===== config.mk =====
export PLATFORM = asap7
export DESIGN_NAME = draw_cursor
export DESIGN_NICKNAME = d
export VERILOG_FILES = /design/src/rtl/draw_cursor.sv
export SDC_FILE = /design/constraint.sdc
export NUM_CORES = 1
export LEC_CHECK = 0
export BUFFER_PORTS_ARGS = -buffer_cell BUFx2_ASAP7_75t_R
export CAP_MARGIN = 20
export CORE_MARGIN = 1
export CORE_UTILIZATION = 30
export CORNER = BC
export CTS_BUF_LIST = BUFx4_ASAP7_75t_R BUFx8_ASAP7_75t_R
export CTS_CLUSTER_SIZE = 30
export DETAILED_ROUTE_END_ITERATION = 16
export GPL_TIMING_DRIVEN = 0
export SYNTH_ARGS = -nofsm -noshare
export SYNTH_HDL_FRONTEND = slang
export SYNTH_SLANG_ARGS = --single-unit

===== constraint.sdc =====
# times in ps, capacitances in fF
create_clock -name clk -period 700 [get_ports clk]
set_input_delay 70 -clock clk [delete_from_list [all_inputs] [get_ports clk]]
set_output_delay 70 -clock clk [all_outputs]
set_load 10 [all_outputs]

===== src/rtl/draw_cursor.sv =====
// Plus-shaped cursor overlay: restores the pixels under the previous cursor, saves the
// pixels under the new position, then draws the cursor colour, one slot per cycle.
module draw_cursor #(
    parameter int W_BITS = 6
) (
    input  logic                  clk,
    input  logic                  rst,
    input  logic                  start,
    input  logic [7:0]            in_x,
    input  logic [7:0]            in_y,
    input  logic [7:0]            cursor_color,
    input  logic                  paint,
    input  logic [7:0]            px_data,
    input  logic [7:0]            mem_rdata,
    output logic [2*W_BITS-1:0]   mem_addr,
    output logic [7:0]            mem_wdata,
    output logic                  mem_we,
    output logic                  mem_re,
    output logic                  busy,
    output logic                  done
);
    typedef enum logic [2:0] {IDLE, RESTORE, READ, READ_LAST, DRAW, DONE} state_e;

    localparam logic signed [8:0] MAX_C = 9'((1 << W_BITS) - 1);

    state_e      state_q, state_d;
    logic [2:0]  slot_q, slot_d;
    logic        saved_valid_q;
    logic [7:0]  old_x_q, old_y_q, new_x_q, new_y_q, color_q;
    logic [7:0]  saved_q [5];

    logic              latch, commit, last_slot, clip;
    logic [7:0]        base_x, base_y;
    logic signed [8:0] sx, sy;

    assign last_slot = (slot_q == 3'd4);

    // RESTORE walks the old cursor; READ and DRAW walk the new one.
    always_comb begin
        base_x = (state_q == RESTORE) ? old_x_q : new_x_q;
        base_y = (state_q == RESTORE) ? old_y_q : new_y_q;
        sx = $signed({1'b0, base_x});
        sy = $signed({1'b0, base_y});
        case (slot_q)
            3'd1:    sx = sx - 9'sd1;
            3'd2:    sx = sx + 9'sd1;
            3'd3:    sy = sy - 9'sd1;
            3'd4:    sy = sy + 9'sd1;
            default: ;
        endcase
        clip = (sx < 9'sd0) || (sx > MAX_C) || (sy < 9'sd0) || (sy > MAX_C);
    end

    always_comb begin
        state_d   = state_q;
        slot_d    = slot_q;
        mem_we    = 1'b0;
        mem_re    = 1'b0;
        mem_wdata = 8'h00;
        mem_addr  = '0;
        latch     = 1'b0;
        commit    = 1'b0;
        busy      = (state_q != IDLE);
        done      = (state_q == DONE);
        case (state_q)
            IDLE: begin
                if (start) begin
                    latch   = 1'b1;
                    slot_d  = 3'd0;
                    state_d = saved_valid_q ? RESTORE : READ;
                end
            end
            RESTORE: begin
                mem_we    = !clip;
                mem_wdata = saved_q[slot_q];
                slot_d    = last_slot ? 3'd0 : slot_q + 3'd1;
                if (last_slot) state_d = READ;
            end
            READ: begin
                mem_re = !clip;
                slot_d = last_slot ? 3'd0 : slot_q + 3'd1;
                if (last_slot) state_d = READ_LAST;
            end
            READ_LAST: state_d = DRAW;
            DRAW: begin
                mem_we    = !clip;
                mem_wdata = color_q;
                slot_d    = last_slot ? 3'd0 : slot_q + 3'd1;
                if (last_slot) begin
                    commit  = 1'b1;
                    state_d = DONE;
                end
            end
            DONE: if (!start) state_d = IDLE;
            default: state_d = IDLE;
        endcase
        if (mem_we || mem_re) mem_addr = {sy[W_BITS-1:0], sx[W_BITS-1:0]};
        if (!mem_we) mem_wdata = 8'h00;
    end

    always_ff @(posedge clk) begin
        if (rst) begin
            state_q       <= IDLE;
            slot_q        <= 3'd0;
            saved_valid_q <= 1'b0;
            old_x_q       <= 8'h00;
            old_y_q       <= 8'h00;
            new_x_q       <= 8'h00;
            new_y_q       <= 8'h00;
            color_q       <= 8'h00;
            for (int i = 0; i < 5; i++) saved_q[i] <= 8'h00;
        end else begin
            state_q <= state_d;
            slot_q  <= slot_d;
            if (latch) begin
                new_x_q <= in_x;
                new_y_q <= in_y;
                color_q <= cursor_color;
            end
            // A paint commit replaces the saved centre so the next restore keeps it.
            if (state_q == IDLE && paint && saved_valid_q) saved_q[0] <= px_data;
            if (state_q == READ && slot_q != 3'd0) saved_q[3'(slot_q - 3'd1)] <= mem_rdata;
            if (state_q == READ_LAST) saved_q[4] <= mem_rdata;
            if (commit) begin
                old_x_q       <= new_x_q;
                old_y_q       <= new_y_q;
                saved_valid_q <= 1'b1;
            end
        end
    end
endmodule


==> results of run 1 <==
-- cells in the mapped netlist (all sizes together) --
| cell type | number | area share, % |
|---|---|---|
| OR4 | 8 | 0.83 |
| NOR3 | 2 | 0.33 |
| XOR2 | 4 | 0.65 |
| AOI221 | 2 | 0.42 |
| NAND3 | 2 | 0.33 |
| DFFHQN | 106 | 32 |
| AOI22 | 1 | 0.15 |
| INV | 55 | 2.6 |
| AND4 | 32 | 3.4 |
| AO22 | 2 | 0.28 |
| AO31 | 5 | 1.2 |
| AOI211 | 2 | 0.36 |
| AO221 | 3 | 0.45 |
| AO21 | 57 | 5.1 |
| OA33 | 1 | 0.15 |
| XNOR2 | 9 | 1.5 |
| AND5 | 7 | 1.4 |
| BUF | 71 | 5.9 |
| OA31 | 1 | 0.22 |
| NAND2 | 63 | 5.6 |
| AO32 | 11 | 1.3 |
| AOI21 | 8 | 0.95 |
| OR2 | 32 | 2.9 |
| NOR2 | 15 | 1.3 |
| AND2 | 42 | 3.7 |
| OA211 | 55 | 6.5 |
| OAI22 | 1 | 0.15 |
| OA21 | 75 | 7.8 |
| OR3 | 29 | 2.6 |
| AND3 | 21 | 1.9 |
| OR5 | 5 | 0.59 |
| FA | 3 | 0.62 |
| OAI21 | 59 | 7.0 |
| AO211 | 1 | 0.24 |
-- how the worst max path moves through the flow --
stage	cells after the start	end	slack, ps
global route	16	mem_wdata[6]	119
floorplan	17	mem_addr[0]	238
detailed placement	16	mem_wdata[4]	199
finish	16	mem_wdata[4]	135
CTS	16	mem_wdata[4]	139
global placement	17	mem_wdata[4]	198
-- cells by family after synthesis --
| logic type | Yosys count | synth area share (%) |
|---|---|---|
| AO/OA/AOI/OAI | 284 | 32.3 |
| XOR/XNOR | 13 | 2.16 |
| adder cells (fa/ha/maj) | 3 | 0.624 |
| buffers and inverters | 126 | 8.50 |
| flip-flops | 106 | 31.5 |
| AND/OR/NAND/NOR | 258 | 24.9 |
-- final cells by class --
cell class,count,area [um2],share of cell area (%)
clock inverter,7,0.933,0.859
inverter,55,2.52,2.32
buffer,71,5.82,5.36
tap,132,3.85,3.54
timing repair buffer,66,4.81,4.43
sequential,106,30.9,28.5
clock buffer,9,0.919,0.846
multi-input combinational,558,58.8,54.2
-- metal layers --
metal,up-vias,share of wire (%)
M5,0,2.6
M7,-,0
M1,2949,-
M4,57,7.7
M3,375,47
M2,4207,43
M6,0,0
-- sequential cells by signal, summed over array words and instances, names as in the netlist, named ones only --
signal         flops
color_q            8
saved_q           56
new_y_q            8
saved_valid_q      1
old_x_q            8
old_y_q            8
state_q            3
new_x_q            8
slot_q             3
-- power groups by stage --
stage | combinational (mW) | clock (mW) | sequential, mW
6_report | 0.658 | 0.130 | 0.310
4_1_cts | 0.659 | 0.131 | 0.310
3_5_place_dp | 0.658 | 0 | 0.320
2_1_floorplan | 0.573 | 0 | 0.316
3_3_place_gp | 0.656 | 0 | 0.320
5_1_grt | 0.688 | 0.137 | 0.312
-- critical path, stage by stage (launching register included) --
cell and delay (ps):
DFFHQNx1 55, INVx1 28, AND2x2 28, INVx2 14, BUFx2 31, FAx1 34, INVx1 24, FAx1 35
INVx1 21, AO221x1 25, AO221x1 22, OA21x2 15, NOR2x1 8, OA21x2 20, BUFx4f 19, AND4x2 28
BUFx2 27
-- per-stage QoR --
step                util, %  cell area [um2]  total power, mW
global placement       33.2              107            0.975
global route           33.8              109             1.14
detailed placement     33.2              107            0.978
floorplan                 -             98.1            0.890
CTS                    33.8              109             1.10
finish                 33.8              109             1.10
==> metrics.md, run 1 <==
| Metric | Value |
|---|---|
| Status | `complete, no violations` |
| Power share of the clock group | `around an eighth` |
| WHS | `36.5 ps` |
| I/O Buffers | `66` |
| DRT antenna net count | `0` |
| Hold Path Origin | `in_x[4]` |
| Num ports | `68` |
| GP Congestion | `~0.56` |
| Routed wire per std cell | `2.43 um` |
| Worst slew margin | `between 70% and 80%` |
| Most common cell after layout, fill and taps aside | `BUFx2` |
| Worst r2r src | `state_q[1]` |
| Start-to-end type of the worst setup path | `flip-flop to primary output` |
| Finish-stage setup viols | `0` |
| M2 wire length | `about 1.0 mm` |
| M3 routed WL | `roughly 1.1 mm` |
| Worst setup EP type | `primary output` |
| Global routing usage on M2 | `around 18%` |
| # clock sinks | `about 110` |
| Pleak | `73.8 nW` |
| Clock Tree Root | `BUFx4` |
| GRT M3 Usage | `~14%` |
| Worst VDD drop | `2.51 mV` |
| Maximum clock path buffer count | `2` |
| Flop pwr share | `between 20% and 30%` |
| Startpoint Class | `flip-flop` |
| Most Crowded Layer GR | `M2` |
| Final hold vios | `0` |
| Total track usage | `around 7.2%` |
| Worst Slack Setup Final | `135 ps` |
| Int Power | `0.617 mW` |
| Sw Pwr | `a little under 0.5 mW` |
| DPL Wire Length | `1.94 mm` |
| Pre-antenna DRT Iters | `4` |
| M4 WL | `~190 um` |
| Syn_area_per_cell | `between 0.1 and 0.15 um2` |
| Worst setup startpoint | `slot_q[2]` |
| Global-route wire length before repair | `about 3.7 mm` |
| MaxCap Viol Count | `0` |
| Worst Path Required | `between 600 and 700 ps` |
| Htree depth | `3` |
| Slew of the pin with the lowest slew margin | `74.0 ps` |
| Site Rows | `66` |
| Arr. time, crit path | `between 400 and 500 ps` |
| Num CTS Buffers | `9` |
| RR Endpoint | `saved_q[0][7]` |
| DRT iter0 DRCs | `approximately 230` |
| Ant. Diodes | `0` |
| Final Max Tran Viols | `0` |
| Post-route DRC | `0` |
| Starting Density | `a little over 30%` |
| WL final | `roughly 2.4 mm` |
| M4 Resource Use GR | `about 1.5%` |
| Seq cells post-synth | `roughly 110` |
| Synth cell types | `45` |
| Period utilisation layout | `about four fifths` |
| Die Wd | `about 20 um` |
| Post-CTS setup repair buffer count | `0` |
| Ratio of cells with drive above 1 in the final layout | `between 40% and 50%` |
| Cell count after synthesis | `790` |
| Post-CTS sizing | `0` |
| Worst min-delay path class | `input pin to flip-flop` |
| Via count | `7588` |
| Critical Path Fanout Max | `11` |
| Final setup TNS | `0 ps` |
| Most frequent cells in the layout | `BUFx2, DFFHQNx1, OA21x2, NAND2x1, OAI21x1` |
| Die area | `between 400 and 500 um2` |
| Congestion Overflow GR | `0` |
| Largest net degree at the start of global routing | `20` |
| Fin nets | `between 900 and 1000` |
| Comb power frac | `59.9%` |
| Vias in the first global route | `between 6000 and 7000` |
| Register-to-Register Path Depth | `9` |
| Sw Ratio | `between 40% and 50%` |
| CTS tree | `built` |
| Clock latency at the later pin of the worst-skew pair | `just over 50 ps` |
| Fillers | `1594` |
| Clock transition at path regs | `roughly 25 ps` |
| Cell count of the worst hold path | `2` |
| Worst hold endpoint | `new_x_q[4]` |
| Minimum clock period | `565 ps` |
| Fmax | `1770 MHz` |
| Unrepaired setup endpoints after global routing | `false` |
| Pre-CTS setup slack | `just under 200 ps` |
| Hold buffer count at cts | `0` |
| Worst clock skew | `4.10 ps` |
| Vias per Instance | `7.56` |
| Die height | `approximately 20 um` |
| Final std cells w/o fill | `roughly 1000` |
| Seq/Total Area, Yosys | `a little under a third` |
| Area delta synth->final | `10.7%` |
| Reg2reg setup slack | `a little over 400 ps` |
| Total power divided by cell area | `10100 nW/um2` |
| Ys Warns | `2` |
| Placed cell count | `approximately 1000` |
| Syn Std Cell Area | `between 90 and 100 um2` |
| Post-Syn Nets | `roughly 840` |
| Total core area | `approximately 320 um2` |
Power figures use the tool's default switching activity.
==> run 2, diff against run 1 <==
==> constraint.sdc (replaced) <==
# times in ps, capacitances in fF
create_clock -name clk -period 520 [get_ports clk]
set_input_delay 52 -clock clk [delete_from_list [all_inputs] [get_ports clk]]
set_output_delay 52 -clock clk [all_outputs]
set_load 10 [all_outputs]
==> metrics.md, run 2 (synthesis gave the netlist of run 1 again) <==
| Metric | Value |
|---|---|
| M3 routed WL | `1.15 mm (was 1.14 mm)` |
| Max stage delay on crit path | `41 ps (was 55 ps)` |
| Via count | `7624 (was 7588)` |
| MaxCap Viol Count | `0 (unchanged)` |
| Worst min-delay path class | `input pin to flip-flop (unchanged)` |
| Hold Path Origin | `in_x[3] (was in_x[4])` |
| Largest Register | `saved_q (unchanged)` |
| Post-route DRC | `0 (unchanged)` |
| Placed cell count | `988 (unchanged)` |
| Die Wd | `20.1 um (unchanged)` |
| Unrepaired setup endpoints after global routing | `false (unchanged)` |
| Sw Pwr | `0.651 mW (was 0.481 mW)` |
| CTS tree | `built (unchanged)` |
| Ratio of cells with drive above 1 in the final layout | `45.4% (was 45.1%)` |
| Clock Tree Root | `BUFx4 (unchanged)` |
| Global-route wire length before repair | `3.69 mm (was 3.68 mm)` |
| Arr. time, crit path | `453 ps (was 495 ps)` |
| Starting Density | `30.5% (unchanged)` |
| Most common cell after layout, fill and taps aside | `BUFx2 (unchanged)` |
| Worst setup startpoint | `slot_q[1] (was slot_q[2])` |
| Finish-stage setup viols | `0 (unchanged)` |
| Most frequent cells in the layout | `BUFx2, DFFHQNx1, OA21x2, NAND2x1, OAI21x1 (unchanged)` |
| Pre-antenna DRT Iters | `4 (unchanged)` |
| WL final | `2.44 mm (about the same)` |
| CP Cell Sequence | `BUFx4f, AND2x2, AND2x2, INVx2, BUFx3, FAx1, INVx1, FAx1, INVx1, AO221x1, AO221x1, OA21x2, NOR2x1, OA21x2, BUFx6f, AND4x1, BUFx2 (was INVx1, AND2x2, INVx2, BUFx2, FAx1, INVx1, FAx1, INVx1, AO221x1, AO221x1, OA21x2, NOR2x1, OA21x2, BUFx4f, AND4x2, BUFx2)` |
| Max reg flops | `56 (unchanged)` |
| Routed wire per std cell | `2.42 um (was 2.43 um)` |
| Worst Path Required | `468 ps (was 630 ps)` |
| Int Power | `0.845 mW (was 0.617 mW)` |
| I/O Buffers | `66 (unchanged)` |
| Die area | `403 um2 (unchanged)` |
| Num CTS Buffers | `9 (unchanged)` |
| Sw Ratio | `43.5% (was 43.8%)` |
| Fin nets | `918 (was 914)` |
| Maximum clock path buffer count | `2 (unchanged)` |
| Site Rows | `66 (unchanged)` |
| Fillers | `1598 (was 1594)` |
| Fmax | `approximately 2000 MHz` |
| # clock sinks | `106 (unchanged)` |
| Htree depth | `3 (unchanged)` |
| Status | `complete, no violations (unchanged)` |
| Area delta synth->final | `11.2% (was 10.7%)` |
| Worst clock skew | `4.33 ps (was 4.10 ps)` |
| Congestion Overflow GR | `0 (unchanged)` |
| Total core area | `321 um2 (unchanged)` |
| Comb power frac | `60.4% (was 59.9%)` |
| GP Congestion | `0.558 (unchanged)` |
| Flop pwr share | `27.9% (was 28.2%)` |
| Num ports | `68 (unchanged)` |
| Final Max Tran Viols | `0 (unchanged)` |
| Minimum clock period | `a little over 500 ps` |
| Ant. Diodes | `0 (unchanged)` |
| Vias per Instance | `7.56 (about the same)` |
| Vias in the first global route | `6733 (was 6707)` |
| Start-to-end type of the worst setup path | `flip-flop to primary output (unchanged)` |
| Worst VDD drop | `3.39 mV (was 2.51 mV)` |
| Final hold vios | `0 (unchanged)` |
| DRT iter0 DRCs | `207 (was 226)` |
| Final setup TNS | `0 ps (unchanged)` |
| DRT antenna net count | `0 (unchanged)` |
| Clock transition at path regs | `25 ps (about the same)` |
| Die height | `20.1 um (unchanged)` |
| Final std cells w/o fill | `1008 (was 1004)` |
| Worst slew margin | `76.9% (about the same)` |
| Startpoint Class | `flip-flop (unchanged)` |
| Clock latency at the later pin of the worst-skew pair | `52 ps (was 51 ps)` |
| M2 wire length | `1.05 mm (about the same)` |
| Worst r2r src | `state_q[1] (unchanged)` |
| Largest net degree at the start of global routing | `20 (unchanged)` |
| Pleak | `74.4 nW (was 73.8 nW)` |
| M4 WL | `180 um (was 187 um)` |
| Max stage delay cell, worst path | `DFFHQNx1 (unchanged)` |
| DPL Wire Length | `1.94 mm (unchanged)` |
| Slew of the pin with the lowest slew margin | `74.0 ps (about the same)` |
| Total power divided by cell area | `13700 nW/um2 (was 10100 nW/um2)` |
| Worst setup EP type | `primary output (unchanged)` |
| Power share of the clock group | `11.7% (was 11.8%)` |
| Critical Path Fanout Max | `11 (unchanged)` |
| Period utilisation layout | `between 90% and 100%` |
| Power, Total | `1.50 mW (was 1.10 mW)` |
| Total track usage | `7.24% (was 7.23%)` |
==> run 2: timing repair <==
item,4_1_cts,5_1_grt
setup buffers,4,1
hold buffers,0,0
pin swaps,2,0
endpoints found under the setup margin,22,20
resized for setup,1,9
==> run 2: layer usage <==
layer  vias to the layer above  global-route usage, %  part of all wire [%]
M1                        2958                      -                     -
M7                           -                      0                     0
M4                          52                   1.45                   7.4
M5                           0                   1.68                   2.6
M2                        4243                   18.1                    43
M6                           0                      0                     0
M3                         371                   14.0                    47
==> run 2: layout make-up <==
class                           instances  area, um2  area share (%)
Multi-Input combinational cell        558       58.8            53.9
Sequential cell                       106       30.9            28.3
Clock inverter                          7      0.933           0.855
Clock buffer                            9      0.919           0.842
Timing Repair Buffer                   71       5.37            4.92
Inverter                               55       2.52            2.31
Tap cell                              132       3.85            3.53
Buffer                                 70       5.76            5.28
==> run 2: stage by stage <==
| step | hold slack, ps | utilization [%] | setup slack [ps] | instance area [um2] |
|---|---|---|---|---|
| after floorplan | 44.1 | - | 76.2 | 98.1 |
| after global placement | 45.1 | 33.2 | 36.4 | 107 |
| after detailed placement | 45.1 | 33.2 | 36.7 | 107 |
| after CTS | 17.0 | 33.9 | 6.05 | 109 |
| after global routing | 16.0 | 34.0 | 1.18 | 109 |
| final | 18.6 | 34.0 | 15.1 | 109 |
==> run 2: critical path, delay by kind of cell, from the launching register on <==
family	cells	cell delay [ps]
AO/OA/AOI/OAI	4	82
AND/OR/NAND/NOR	4	83
adder cells (fa/ha/maj)	2	48
buffers and inverters	7	139
flip-flops	1	41
==> run 2: power groups by stage <==
stage / logic (mW) / clock network, mW / registers [mW]
6_report: 0.903 / 0.175 / 0.417
5_1_grt: 0.943 / 0.184 / 0.420
4_1_cts: 0.900 / 0.176 / 0.417
3_5_place_dp: 0.886 / 0 / 0.430
3_3_place_gp: 0.883 / 0 / 0.430
2_1_floorplan: 0.772 / 0 / 0.426
==> run 2: path summary, 6_finish.rpt <==
kind | end | slack [ps] | cells after the start
setup reg to reg | saved_q[0][7] | 236 | 9
setup / recovery | mem_we | 15 | 17
hold / removal | new_x_q[3] | 19 | 2
hold reg to reg | saved_q[5][2] | 46 | 2
